<file path="config.mk">
export PLATFORM = asap7
export DESIGN_NAME = rr_vc_grant_arbiter
export DESIGN_NICKNAME = d
export VERILOG_FILES = /design/src/rtl/rr_vc_grant_arbiter_pkg.sv /design/src/rtl/rr_vc_pick.sv /design/src/rtl/rr_vc_grant_arbiter.sv
export SDC_FILE = /design/constraint.sdc
export NUM_CORES = 1
export LEC_CHECK = 0
export ABC_CLOCK_PERIOD_IN_PS = 180
export BUFFER_PORTS_ARGS = -buffer_cell BUFx2_ASAP7_75t_R
export CAP_MARGIN = 15
export CORE_MARGIN = 1
export CORE_UTILIZATION = 45
export CORNER = BC
export DETAILED_ROUTE_END_ITERATION = 6
export MAX_ROUTING_LAYER = M5
export PLACE_DENSITY_LB_ADDON = 0.12
export RECOVER_POWER = 100
export SLEW_MARGIN = 10
export SYNTH_ARGS = -nofsm -noshare
export SYNTH_HDL_FRONTEND = slang
export SYNTH_SLANG_ARGS = --single-unit
</file>
<file path="constraint.sdc">
# times in ps, capacitances in fF
create_clock -name clk -period 180 [get_ports clk]
set_input_delay 0 -clock clk [delete_from_list [all_inputs] [get_ports clk]]
set_output_delay 0 -clock clk [all_outputs]
set_load 10 [all_outputs]
</file>
<file path="src/rtl/rr_vc_grant_arbiter_pkg.sv">
// rtl/rr_vc_grant_arbiter_pkg.sv - shared state codes and width helper for the VC arbiter slice
package rr_vc_grant_arbiter_pkg;

  localparam logic ST_IDLE = 1'b0;
  localparam logic ST_BUSY = 1'b1;

  // Index width for n entries; a single entry still gets a 1-bit index.
  function automatic int Log2(input int n);
    int r;
    r = 1;
    for (int i = 0; i < 5; i++) begin
      if ((1 << r) < n) r = r + 1;
    end
    return r;
  endfunction

endpackage

</file>
<file path="src/rtl/rr_vc_pick.sv">
// rtl/rr_vc_pick.sv - combinational rotate-priority picker: first asserted req at or after the start index
module rr_vc_pick
  import rr_vc_grant_arbiter_pkg::*;
#(
  parameter int NUM_VC = 4,
  localparam int TOKEN_W = Log2(NUM_VC)
) (
  input  logic [NUM_VC-1:0]  req_i,
  input  logic [TOKEN_W-1:0] start_i,
  output logic [NUM_VC-1:0]  onehot_o,
  output logic [TOKEN_W-1:0] idx_o,
  output logic               found_o
);

  generate
    if (NUM_VC == 1) begin : g_single
      assign onehot_o = req_i;
      assign idx_o    = '0;
      assign found_o  = req_i[0];
    end else begin : g_multi
      localparam logic [TOKEN_W:0] NV = NUM_VC[TOKEN_W:0];
      logic [TOKEN_W:0] s;
      logic [TOKEN_W:0] c;

      always_comb begin
        onehot_o = '0;
        idx_o    = '0;
        found_o  = 1'b0;
        c        = '0;
        // An out-of-range token restarts the search at VC0.
        s = ({1'b0, start_i} >= NV) ? '0 : {1'b0, start_i};
        for (int i = 0; i < NUM_VC; i++) begin
          c = s + (TOKEN_W+1)'(i);
          if (c >= NV) c = c - NV;
          if (!found_o && req_i[c[TOKEN_W-1:0]]) begin
            found_o                   = 1'b1;
            idx_o                     = c[TOKEN_W-1:0];
            onehot_o[c[TOKEN_W-1:0]]  = 1'b1;
          end
        end
      end
    end
  endgenerate

endmodule

</file>
<file path="src/rtl/rr_vc_grant_arbiter.sv">
// rtl/rr_vc_grant_arbiter.sv - round-robin VC arbiter with packet grant lock; RR_VC_ARB_GRANT_CNT_EN adds grant_cnt/abort_seen
module rr_vc_grant_arbiter
  import rr_vc_grant_arbiter_pkg::*;
#(
  parameter int NUM_VC = 4,
  localparam int TOKEN_W = Log2(NUM_VC)
) (
  input  logic               clk,
  input  logic               rst_n,
  input  logic [NUM_VC-1:0]  req,
  input  logic [TOKEN_W-1:0] token,
  input  logic               xfer,
  input  logic               tail,
`ifdef RR_VC_ARB_GRANT_CNT_EN
  output logic [15:0]        grant_cnt,
  output logic               abort_seen,
`endif
  output logic [NUM_VC-1:0]  grant,
  output logic               grant_valid,
  output logic [TOKEN_W-1:0] grant_id,
  output logic [NUM_VC-1:0]  grant_new
);

  logic               state_q, state_d;
  logic [NUM_VC-1:0]  grant_q, grant_d;
  logic [TOKEN_W-1:0] grant_id_q, grant_id_d;
  logic [NUM_VC-1:0]  grant_new_q, grant_new_d;

  logic [NUM_VC-1:0]  pick_onehot;
  logic [TOKEN_W-1:0] pick_idx;
  logic               pick_found;
  logic               withdrawn;
  logic               release_now;

  rr_vc_pick #(.NUM_VC(NUM_VC)) u_pick (
    .req_i    (req),
    .start_i  (token),
    .onehot_o (pick_onehot),
    .idx_o    (pick_idx),
    .found_o  (pick_found)
  );

  assign withdrawn = ~|(req & grant_q);

  always_ff @(posedge clk or negedge rst_n) begin
    if (!rst_n) begin
      state_q     <= ST_IDLE;
      grant_q     <= '0;
      grant_id_q  <= '0;
      grant_new_q <= '0;
    end else begin
      state_q     <= state_d;
      grant_q     <= grant_d;
      grant_id_q  <= grant_id_d;
      grant_new_q <= grant_new_d;
    end
  end

  // IDLE is treated as a permanently released grant so both states share the pick path.
  always_comb begin
    state_d     = state_q;
    grant_d     = grant_q;
    grant_id_d  = grant_id_q;
    grant_new_d = '0;
    if (state_q == ST_IDLE) release_now = 1'b1;
    else                    release_now = (xfer && tail) || withdrawn;
    if (release_now) begin
      if (pick_found) begin
        state_d     = ST_BUSY;
        grant_d     = pick_onehot;
        grant_id_d  = pick_idx;
        grant_new_d = pick_onehot;
      end else begin
        state_d    = ST_IDLE;
        grant_d    = '0;
        grant_id_d = '0;
      end
    end
  end

  always_comb begin
    grant       = grant_q;
    grant_valid = |grant_q;
    grant_id    = grant_id_q;
    grant_new   = grant_new_q;
  end

`ifdef RR_VC_ARB_GRANT_CNT_EN
  logic [15:0] grant_cnt_q;
  logic        abort_seen_q;

  always_ff @(posedge clk or negedge rst_n) begin
    if (!rst_n) begin
      grant_cnt_q  <= '0;
      abort_seen_q <= 1'b0;
    end else begin
      if (|grant_new_q) grant_cnt_q <= grant_cnt_q + 16'd1;
      if (state_q == ST_BUSY && withdrawn && !(xfer && tail)) abort_seen_q <= 1'b1;
    end
  end

  assign grant_cnt  = grant_cnt_q;
  assign abort_seen = abort_seen_q;
`endif

endmodule

</file>
* Word level (Yosys, flattened, before mapping) *
Cells that the tools add are included.

word-level totals
  flip-flop bits (word level) = 11
  output and inout bits = 11

operators by class
  reductions and logical operators = 15
  magnitude comparators = 12
  $add $sub $neg = 7
  bitwise logic cells = 4
  multiplexer cells = 37

operators by type and width
  kind                 count
  $mux 4               6
  $mux 2               9
  $mux 1               14
  $lt 2x3->1 const B   4
  $or 4x4->4           3
  $ge 3x3->1 const B   3
  $bmux 1 s2           4
  $demux 1 s2          4
  $ge 2x1->1 const B   4
  $logic_and 1x1->1    8
  $reduce_or 4->1      2
  $sub 2x1->2 const B  4
  $add 2x2->3 const B  2
  $and 4x4->4          1
  $logic_not 1->1      4
  $add 2x1->3 const B  1
  $ge 2x3->1 const B   1
  $logic_or 1x1->1     1

* Logic depth before layout (Yosys ltp) *
Gate-level depths: netlist of run 1.

  word-level depth = 16
  depth in mapped cells = 6

* By module *
From an unflattened synthesis of run 1, not the netlist that was laid out.

second synthesis, totals
  cell total of the unflattened synthesis = 82
  area total of the unflattened synthesis = 11.343 um^2

modules (own cells, without submodules)
  module               sequential area each (um^2)  area an instance (um^2)  instances  cells each
  rr_vc_grant_arbiter  4.170                        8.106                    1          53
  rr_vc_pick           0.000                        3.237                    1          29

* Worst setup path after synthesis of run 1 *
Ideal clock, no wire load.

  path type = reg-to-reg
  from = reg grant_q[1], in the netlist grant[1]
  to = reg grant_id_q[1], in the netlist grant_id[1]
  buffers on the path = 0
  period minus slack after synthesis = 166.1 ps
  data arrival time = 151.0 ps
  cell stages (with the launch flop) = 6
  path slack = 13.9 ps
  setup time = 15.2 ps
  cells stage by stage = DFFASRHQNx1 INVx2 AOI22x1 AO221x2 OA211x2 AOI21x1

between the ends
  word-level cells in the longest chain between the ends = 5

ends and longest elaborated chain
  element                 line                       source
  from (decl)             rr_vc_grant_arbiter.sv:25  logic [NUM_VC-1:0] grant_q, grant_d;
  from (signal assigned)  rr_vc_grant_arbiter.sv:53  grant_q <= grant_d;
  $and 4x4->4             rr_vc_grant_arbiter.sv:43  assign withdrawn = ~|(req & grant_q);
  $reduce_or 4->1         rr_vc_grant_arbiter.sv:43
  $logic_not 1->1         rr_vc_grant_arbiter.sv:43
  $logic_or 1x1->1        rr_vc_grant_arbiter.sv:66  else release_now = (xfer && tail) || withdrawn;
  $mux 1                  rr_vc_grant_arbiter.sv:65  if (state_q == ST_IDLE) release_now = 1'b1;
  to (signal assigned)    rr_vc_grant_arbiter.sv:54  grant_id_q <= grant_id_d;
  to (decl)               rr_vc_grant_arbiter.sv:26  logic [TOKEN_W-1:0] grant_id_q, grant_id_d;

Every way passes these cells.
A chain may end at the register's enable or synchronous reset.

* Final worst setup path of run 1 *
  from = reg grant_q[1], in the netlist grant[1]
  to = reg grant_q[3], in the netlist grant[3]

between the ends
  word-level cells in the longest chain between the ends = 5

ends and longest elaborated chain
  element           line
  $and 4x4->4       rr_vc_grant_arbiter.sv:43
  $reduce_or 4->1   rr_vc_grant_arbiter.sv:43
  $logic_not 1->1   rr_vc_grant_arbiter.sv:43
  $logic_or 1x1->1  rr_vc_grant_arbiter.sv:66
  $mux 1            rr_vc_grant_arbiter.sv:65

Every way passes these cells.

==> results of run 1 <==
## layout make-up
type	instances	area [µm²]
tie	11	0.4811
tap	34	0.9914
timing repair buffer	28	2.041
sequential	11	4.170
multi-input combinational	44	4.680
clock buffer	4	0.2916
fill	144	8.544
inverter	18	0.8602
## registers in the layout, indices dropped and copies added, names as in the netlist
register,flops
grant,4
grant_id,2
grant_new,4
state_q,1
## path summary, 6_finish.rpt
check                                              from                 endpoint  slack (ps)  cells past startpoint
worst min register to register  grant_id[1]$_DFFE_PN0P_  grant_id[1]$_DFFE_PN0P_          40                      1
max in group asynchronous                         rst_n   grant_new[2]$_DFF_PN0_         164                      4
worst max register to register     grant[1]$_DFFE_PN0P_     grant[3]$_DFFE_PN0P_          19                      5
worst min-delay path                              rst_n   grant_new[3]$_DFF_PN0_           5                      4
worst max-delay path               grant[1]$_DFFE_PN0P_     grant[3]$_DFFE_PN0P_          19                      5
min in group clk                                 req[2]   grant_new[2]$_DFF_PN0_           7                      3
## worst reg2reg max path, stage by stage (launching register included)
cell and delay (ps):
DFFASRHQNx1 44, INVx1 16, AOI22x1 12, AO221x2 33
INVx1 23, AO21x2 21
## cell families (layout without fill, tap and decap cells)
family | count (synthesis) | in the layout
and+or+nand+nor | 16 | 16
AOI/OAI and AO/OA | 26 | 26
buffers and inverters | 24 | 50
DFF | 11 | 11
other | 1 | 11
adders and majority gates | 2 | 2
## what timing repair did
| action | in CTS | in global routing |
|---|---|---|
| hold endpoints to repair | 15 | 0 |
| hold buffers | 8 | 0 |
| endpoints found under the setup margin | 0 | 0 |
## power breakdown
group | internal, mW | leakage [nW] | switching (mW)
Clock | 0.0294 | 0.174 | 0.0298
Sequential | 0.0881 | 1.23 | 0.00815
Combinational | 0.0515 | 4.85 | 0.105
## synthesized netlist by cell type, types with 3 or more instances
cell,instances
BUFx6f,3
AO21x2,4
INVx1,12
OR3x1,4
AOI22x1,4
OA21x2,4
AO21x1,7
AOI21x1,3
INVx2,4
DFFASRHQNx1,11
NAND2x1,3
## layer usage
layer	share of wire (%)	wire [µm]	track usage [%]	vias to the layer above
M7	0	0	-	-
M5	4.8	9	2.890	0
M1	-	-	-	326
M3	51	97	11.39	45
M2	37	70	11.41	418
M4	6.3	12	2.058	13
M6	0	0	-	0
## through the flow
step	util (%)	worst slack, ps
4_1_cts	61.47	21.56
5_1_grt	61.27	13.51
3_5_place_dp	57.50	24.24
6_report	61.27	19.34
3_3_place_gp	57.50	25.97
2_1_floorplan	-	13.86
## cells in the final DEF (no fill, tap or decap)
cell type    synthesis  layout
NAND2x1              3       3
INVx2                4       1
MAJx2                2       2
DFFASRHQNx1         11      11
AND3x2               2       2
BUFx2                0      32
OA211x2              1       1
OR4x1                1       1
OAI21x1              1       1
OR2x2                2       2
OR3x1                4       4
INVx3                2       2
OAI22x1              1       1
AOI22x1              4       4
INVx1               12      15
AOI21x1              3       3
AO21x2               4       4
AO221x2              1       1
TIEHIx1              1      11
OA21x2               4       4
AO21x1               7       7
AND4x2               2       2
AND4x1               1       1
AND3x1               1       1
==> results.md, run 1 <==
- CTS tree: built
- Hold crit path type: input port to asynchronous set/reset pin
- Slowest-stage cell, CP: DFFASRHQNx1
- Simple-gate area share of the yosys netlist: 14.36%
- Clock skew: 1.596 ps
- Reg clk slew, reported paths: about 15 ps
- Setup_tns: 0 ps
- Crit Path Category: flip-flop to flip-flop
- DRT Pass-1 Iters: 3
- Power per Cell Area: around 23000 nW/µm²
- Fraction of layout instances using a drive strength above 1: 45.69%
- CP max stage delay: 44 ps
- Initial Util: a little under half
- Most used cell, CP: INVx1
- Final min period: 160.7 ps
- Antenna viol nets, final: 0
- Post-synthesis sequential area ratio: 39.50%
- Top cell type's share of synthesized area: between 30% and 40%
- Largest cells by area after synthesis: DFFASRHQNx1 40%, AO21x1 5.8%, AOI22x1 5.5%
- Final Hold Fails: 0
- Final Net Count: about 130
- Avg WL per Cell: 1.260 µm
- DRC: 0
- Slew HR: between 80% and 90%
- Rows: 17
- WP buf/inv: 2
- Hold Slack: ~4.7 ps
- Drt total wl: between 150 and 200 µm
- PortBufs: 20
- Finished layout cell area: ~14 µm²
- Core area: 22.06 µm²
- RSZ-0062 raised after global routing: no
- Die H: 6.843 µm
- Post-synth cell types: 26
- Post-CTS sizing: 0
- Endpoint type of the worst setup path: flip-flop
- Top cell family by delay on the critical path: compound AO/OA/AOI/OAI gates
- Inst Count DP: about 140
- Area after DPL: about 13 µm²
- Cell Area, Synth: roughly 11 µm²
- ANT cells: 0
- First-pass GRT wire length: 344 µm
- Critical Path RT: between 150 and 200 ps
- LEAKAGE: about 6.3 nW
- CTS root buf: BUFx2
- TritonCTS Sinks: 11
- Clock latency at the later pin of the worst-skew pair: 29 ps
- Fin cells: 150
- Main synth FF type: DFFASRHQNx1
- Mapped Cells: 80
- Fin. max-slew vios: 0
- Status: completed
- Largest net degree at the start of global routing: 12
- Largest family of logic cells by synthesized area: compound AO/OA/AOI/OAI gates
- Pwr Total: 312.4 µW
- Crit path DAT: around 180 ps
- Clk buf depth: 2
- Post-DP HPWL: between 150 and 200 µm
- Period Utilization, post-route: 89.25%
- CP Max Fanout: 7
- XOR/XNOR share of the synthesized area: 0%
- H-tree Lvls: 1
- Die ar.: 46.83 µm²
- DR vias: 802
- Final GP Congestion: 0.5009
- Area delta synth->final: 28.04%
- Asr flop ratio synth: 100.0%
- Number of DRC markers after the initial detailed-route iteration: 9
- MaxCap Viol Count: 0
- Num ports: 21
- Adder-Cell Fraction of Synth Area: approximately 2.5%
- YS warnings: 1
- CTS buffer count: 3
- Worst slew pin tran: ~37 ps
- Synth Register Bits: 11
- Total GRT Usage: 7.370%
- Worst Setup Start Kind: flip-flop
- Compound-Gate Fraction of Synth Area: 27.49%
- Post-CTS setup repair buffer count: 0
- Setup Viol. Count Final: 0
- Worst IR drop on VDD: 9.187 mV
- Critical Path, Cell by Cell: INVx1, AOI22x1, AO221x2, INVx1, AO21x2
- Max frequency: slightly above 6000 MHz
- Vias per cell: 5.347
- Die Width: a little under 7 µm
- Global route overflow: 0
- Avg Cell Area, Syn: 0.1319 µm²
- Post-synth top area cell: DFFASRHQNx1
- Number of global-route vias before repair: 774
Note: power is estimated with default switching activity, not from simulation.
==> run 2, diff against run 1 <==
Settings changed: SYNTH_HIERARCHICAL set to 1, SYNTH_MINIMUM_KEEP_SIZE set to 0.
==> results.md, run 2 <==
- CTS tree: built
- Worst Setup Start Kind: flip-flop
- Setup_tns: 0 ps
- Hold crit path type: input port to asynchronous set/reset pin
- Main synth FF type: DFFASRHQNx1
- Final Hold Fails: 0
- DR vias: 832
- Total GRT Usage: 7.218%
- Setup WS pre-CTS: 28.41 ps
- CP Max Fanout: 11
- Status: completed
- Worst slew pin tran: 69.31 ps
- Crit Path Category: flip-flop to flip-flop
- Pwr Total: 309.8 µW
- Critical Path RT: approximately 200 ps
- Num ports: 21
- Reg power frac: 29.2%
- Vias per cell: 5.474
- Fin cells: 152
- Fin. max-slew vios: 0
- Drt total wl: 204 µm
- Avg Cell Area, Syn: 0.1383 µm²
- PnR worst setup slack: 19.64 ps
- Post-CTS sizing: 0
- Comb power frac: ~50%
- Most frequent cell after synthesis: DFFASRHQNx1
- NetSw: 139.6 µW
- Cell Area, Synth: between 10 and 15 µm²
- Crit path DAT: 176 ps
- Commonest non-fill, non-tap cell in the layout: BUFx2
- LEAKAGE: 6.944 nW
- Clk buf depth: 2
- TritonCTS Sinks: 11
- Compound-Gate Fraction of Synth Area: 37.53%
- Largest net degree at the start of global routing: 13
- P_int: 170.1 µW
- Die H: 7.020 µm
- Post-synth cell types: 24
- Endpoint type of the worst setup path: flip-flop
- Fillers: about 160
- Number of DRC markers after the initial detailed-route iteration: 13
- ANT cells: 0
- Mapped Cells: 82
- Post-DP HPWL: ~170 µm
- H-tree Lvls: 1
- Global route overflow: 0
- Power per Cell Area: about 22000 nW/µm²
- Rows: 18
- Largest family of logic cells by synthesized area: compound AO/OA/AOI/OAI gates
- CTS root buf: BUFx2
- Slew HR: 78.34%
- Period Utilization, post-route: 89.09%
- M2 WL: ~76 µm
- Clock skew: 1.769 ps
- M4 Wirelength: 10 µm
- DRC: 0
- PortBufs: 20
- YS warnings: 33
- Adder-Cell Fraction of Synth Area: 0%
- First-pass GRT wire length: 353 µm
- CTS buffer count: 3
- Register area: 4.170 µm²
- Initial Util: 46.98%
- Final GP Congestion: 0.5183
- Avg WL per Cell: 1.342 µm
- Setup Viol. Count Final: 0
- Top cell type's share of synthesized area: between 30% and 40%
- Sw frac: 45.07%
- XOR/XNOR share of the synthesized area: 0%
- Clock group share of total power: 19.2%
- Final Net Count: 127
- MaxCap Viol Count: 0
- Core area: 24.14 µm²
- Most frequent cells in the layout: 27 x BUFx2, 11 x INVx1, 11 x DFFASRHQNx1, 11 x TIEHIx1, 10 x OA211x2
- RSZ-0062 raised after global routing: no
- Post-synthesis sequential area ratio: 36.76%
- Hold Slack: 4.465 ps
- Clock latency at the later pin of the worst-skew pair: 29 ps
- Largest cells by area after synthesis: DFFASRHQNx1 37%, OA211x2 10%, AO21x1 5.4%
- Die ar.: 49.28 µm²
- Post-layout util: 59.12%
- Worst IR drop on VDD: 7.354 mV
- DRT Pass-1 Iters: 4
- WL M3: 106 µm
- Antenna viol nets, final: 0
- Die Width: 7.020 µm
- Max frequency: 6236 MHz
- Synth Register Bits: 11
- Synth cell count leaders: 11 x DFFASRHQNx1, 10 x INVx1, 10 x OA211x2
- Number of global-route vias before repair: 854
- Reg2reg setup slack: just under 20 ps
- Footprint of the multi-input gates: about 5.7 µm²
- Inst Count DP: 145
- Reg clk slew, reported paths: 15 ps
- Asr flop ratio synth: 100.0%
- Area after DPL: 13.79 µm²
- Finished layout cell area: 14.27 µm²
- Fraction of layout instances using a drive strength above 1: 53.45%
- Post-synth top area cell: DFFASRHQNx1
- Area delta synth->final: 25.84%
- Final min period: ~160 ps
- Simple-gate area share of the yosys netlist: 12.47%
==> run 2: changes by cell type in the layout (fill, tap and decap cells not counted), sizes merged, moves of 3 or more <==
cell   previous run  this run
OA21              4         1
BUF              32        27
AO22              0         3
AND2              0        10
OA211             1        10
OR3               4         0
AND3              3         0
==> run 2: final timing paths <==
| check | start | endpoint | cells after the start |
|---|---|---|---|
| max in group asynchronous | rst_n | state_q$_DFFE_PN0P_ | 4 |
| setup reg to reg | grant[0]$_DFFE_PN0P_ | grant[1]$_DFFE_PN0P_ | 4 |
| hold reg to reg | state_q$_DFFE_PN0P_ | state_q$_DFFE_PN0P_ | 3 |
| hold / removal | rst_n | grant_id[0]$_DFFE_PN0P_ | 4 |
| setup / recovery | grant[0]$_DFFE_PN0P_ | grant[1]$_DFFE_PN0P_ | 4 |
| min in group clk | tail | state_q$_DFFE_PN0P_ | 4 |
==> run 2: logic make-up (layout without fill, tap and decap cells) <==
logic type | after synthesis | after routing
other cells | 1 | 11
buf+inv | 20 | 44
flops | 11 | 11
simple gates | 13 | 13
compound gates | 37 | 37
==> run 2: metal layers <==
metal	global-route usage [%]	vias up	share of wire (%)
M3	11.69	38	52
M6	-	0	0
M1	-	342	-
M7	-	-	0
M2	11.50	442	37
M5	3.187	0	4.9
M4	0.5897	10	4.9
==> run 2: power by group through the flow <==
| stage | logic, mW | registers (mW) | clock network (mW) |
|---|---|---|---|
| final | 0.160 | 0.0906 | 0.0596 |
| after global routing | 0.165 | 0.0912 | 0.0626 |
| after CTS | 0.161 | 0.0910 | 0.0600 |
| after detailed placement | 0.160 | 0.0927 | 0 |
| after global placement | 0.158 | 0.0926 | 0 |
| after floorplan | 0.134 | 0.0921 | 0 |
==> run 2: layout make-up <==
type,count,area share (%)
multi-input cells,50,39.63
repair buffers,23,11.75
clock buffers,4,2.043
tie cells,11,3.371
well taps,36,7.354
inverters,17,6.639
flip-flops and latches,11,29.21
==> run 2: critical path, stage by stage, from the launching register on <==
cell and delay (ps):
DFFASRHQNx1 46, INVx2 8, AO22x1 31, OAI21x1 38, AO21x2 22
==> run 2: repair_timing <==
item	CTS	global route
hold buffers	3	0
hold endpoints to repair	11	0
setup buffers	0	0
==> run 3, diff against run 2 <==
Settings changed: CORE_ASPECT_RATIO set to 1.1.
==> results.md, run 3 (synthesis gave the netlist of run 2 again) <==
- Status: completed
- Crit Path Category: flip-flop to flip-flop
- Most frequent cells in the layout: 27 x BUFx2, 11 x INVx1, 11 x DFFASRHQNx1, 11 x TIEHIx1, 10 x OA211x2
- Global route overflow: 0
- Setup WS pre-CTS: between 20 and 30 ps
- CTS tree: built
- Final GP Congestion: 0.5083
- Initial Util: 46.53%
- Fin. max-slew vios: 0
- DRT Pass-1 Iters: 4
- RR Endpoint: grant[2]$_DFFE_PN0P_
- Post-CTS setup repair buffer count: 0
- Number of global-route vias before repair: 812
- H-tree Lvls: 1
- Register area: 4.170 µm²
- Power per Cell Area: 21570 nW/µm²
- Final min period: 160.5 ps
- Worst slew pin tran: 68.89 ps
- PnR worst setup slack: 19.54 ps
- PortBufs: 20
- CTS buffer count: 3
- Avg WL per Cell: 1.299 µm
- M2 usage: 11.21%
- Hold crit path type: input port to asynchronous set/reset pin
- Fillers: 151
- Core area: 24.38 µm²
- Worst Setup Start Kind: flip-flop
- Clock group share of total power: 19.2%
- CP Max Fanout: 11
- Area delta synth->final: 26.35%
- DR vias: 838
- Number of DRC markers after the initial detailed-route iteration: 19
- Rows: 19
- First-pass GRT wire length: 336 µm
- Worst IR drop on VDD: about 7.4 mV
- Vias per cell: 5.442
- CTS root buf: BUFx2
- Setup_tns: 0 ps
- Die Width: 6.787 µm
- Reg2reg setup slack: 20 ps
- Max frequency: 6232 MHz
- Num ports: 21
- P_int: 170.1 µW
- Reg clk slew, reported paths: 15 ps
- Period Utilization, post-route: just under 90%
- LEAKAGE: 6.944 nW
- Commonest non-fill, non-tap cell in the layout: BUFx2
- Clock latency at the later pin of the worst-skew pair: 29 ps
- Die H: 7.266 µm
- NetSw: around 140 µW
- Comb power frac: 51.5%
- Final Hold Fails: 0
- Sw frac: 44.96%
- M3 usage in global routing: 11.04%
- Beginning of the critical path: grant[1]$_DFFE_PN0P_
- Endpoint type of the worst setup path: flip-flop
- R2r worst-path depth: 4
- TritonCTS Sinks: 11
- M4 usage: roughly 1.4%
- Footprint of the multi-input gates: 5.657 µm²
- Critical Path RT: between 150 and 200 ps
- Clk buf depth: 2
- Setup Viol. Count Final: 0
- Slew HR: 78.47%
- DRC: 0
- MaxCap Viol Count: 0
- Clock skew: about 1.7 ps
- Crit path DAT: 176 ps
- RR Startpoint: grant[1]$_DFFE_PN0P_
- Gr busiest metal: M2
- Post-DP HPWL: 166.7 µm
- Final Net Count: 127
- Drt total wl: roughly 200 µm
- Largest net degree at the start of global routing: 13
- Die ar.: ~49 µm²
- ANT cells: 0
- Total GRT Usage: around 7.3%
- RSZ-0062 raised after global routing: no
- Fraction of layout instances using a drive strength above 1: between 50% and 60%
- Reg power frac: 29.3%
- Antenna viol nets, final: 0
## run 3: through the flow
stage                     cell area [µm²]  hold WS, ps  utilization, %  power, mW  instances
after global routing                14.33        5.120           58.79     0.3192        154
final                               14.33        3.841           58.79     0.3091        154
after floorplan                     11.78       -16.90               -     0.2265         92
after global placement              13.85        4.615           56.82     0.2509        147
after CTS                           14.36        3.654           58.91     0.3125        154
after detailed placement            13.85        4.489           56.82     0.2525        147
## run 3: layout make-up
class / count / share of cell area, %
Sequential cell: 11 / 29.09
Tap cell: 38 / 7.731
Inverter: 17 / 6.612
Tie cell: 11 / 3.357
Timing Repair Buffer: 23 / 11.70
Clock buffer: 4 / 2.035
Multi-Input combinational cell: 50 / 39.47
## run 3: critical path: stages, from the launching register on
cell and delay, ps:
DFFASRHQNx1 44, INVx1 11, AO22x1 32, OAI21x1 38, AO21x2 22
## run 3: repair_timing
item | CTS | global route
hold buffers | 3 | 0
gates resized for setup | 0 | 0
endpoints found under the hold margin | 11 | 0
## run 3: power groups by stage
stage | Sequential [mW] | Combinational, mW | Clock (mW)
6_report | 0.0906 | 0.159 | 0.0592
5_1_grt | 0.0911 | 0.165 | 0.0634
4_1_cts | 0.0911 | 0.161 | 0.0602
3_5_place_dp | 0.0928 | 0.160 | 0
3_3_place_gp | 0.0926 | 0.158 | 0
2_1_floorplan | 0.0921 | 0.134 | 0
## run 3: routing by layer
metal | up-vias | wire length [µm]
M1 | 342 | -
M4 | 13 | 16
M7 | - | 0
M5 | 0 | 16
M3 | 48 | 97
M2 | 435 | 71
M6 | 0 | 0
## run 3: worst max-delay path by stage
stage,to,cells past startpoint,slack [ps]
global placement,grant[3]$_DFFE_PN0P_,4,31
detailed placement,grant[3]$_DFFE_PN0P_,4,28
finish,grant[2]$_DFFE_PN0P_,4,20
global route,grant[2]$_DFFE_PN0P_,4,12
floorplan,grant[0]$_DFFE_PN0P_,5,27
CTS,grant[2]$_DFFE_PN0P_,4,26
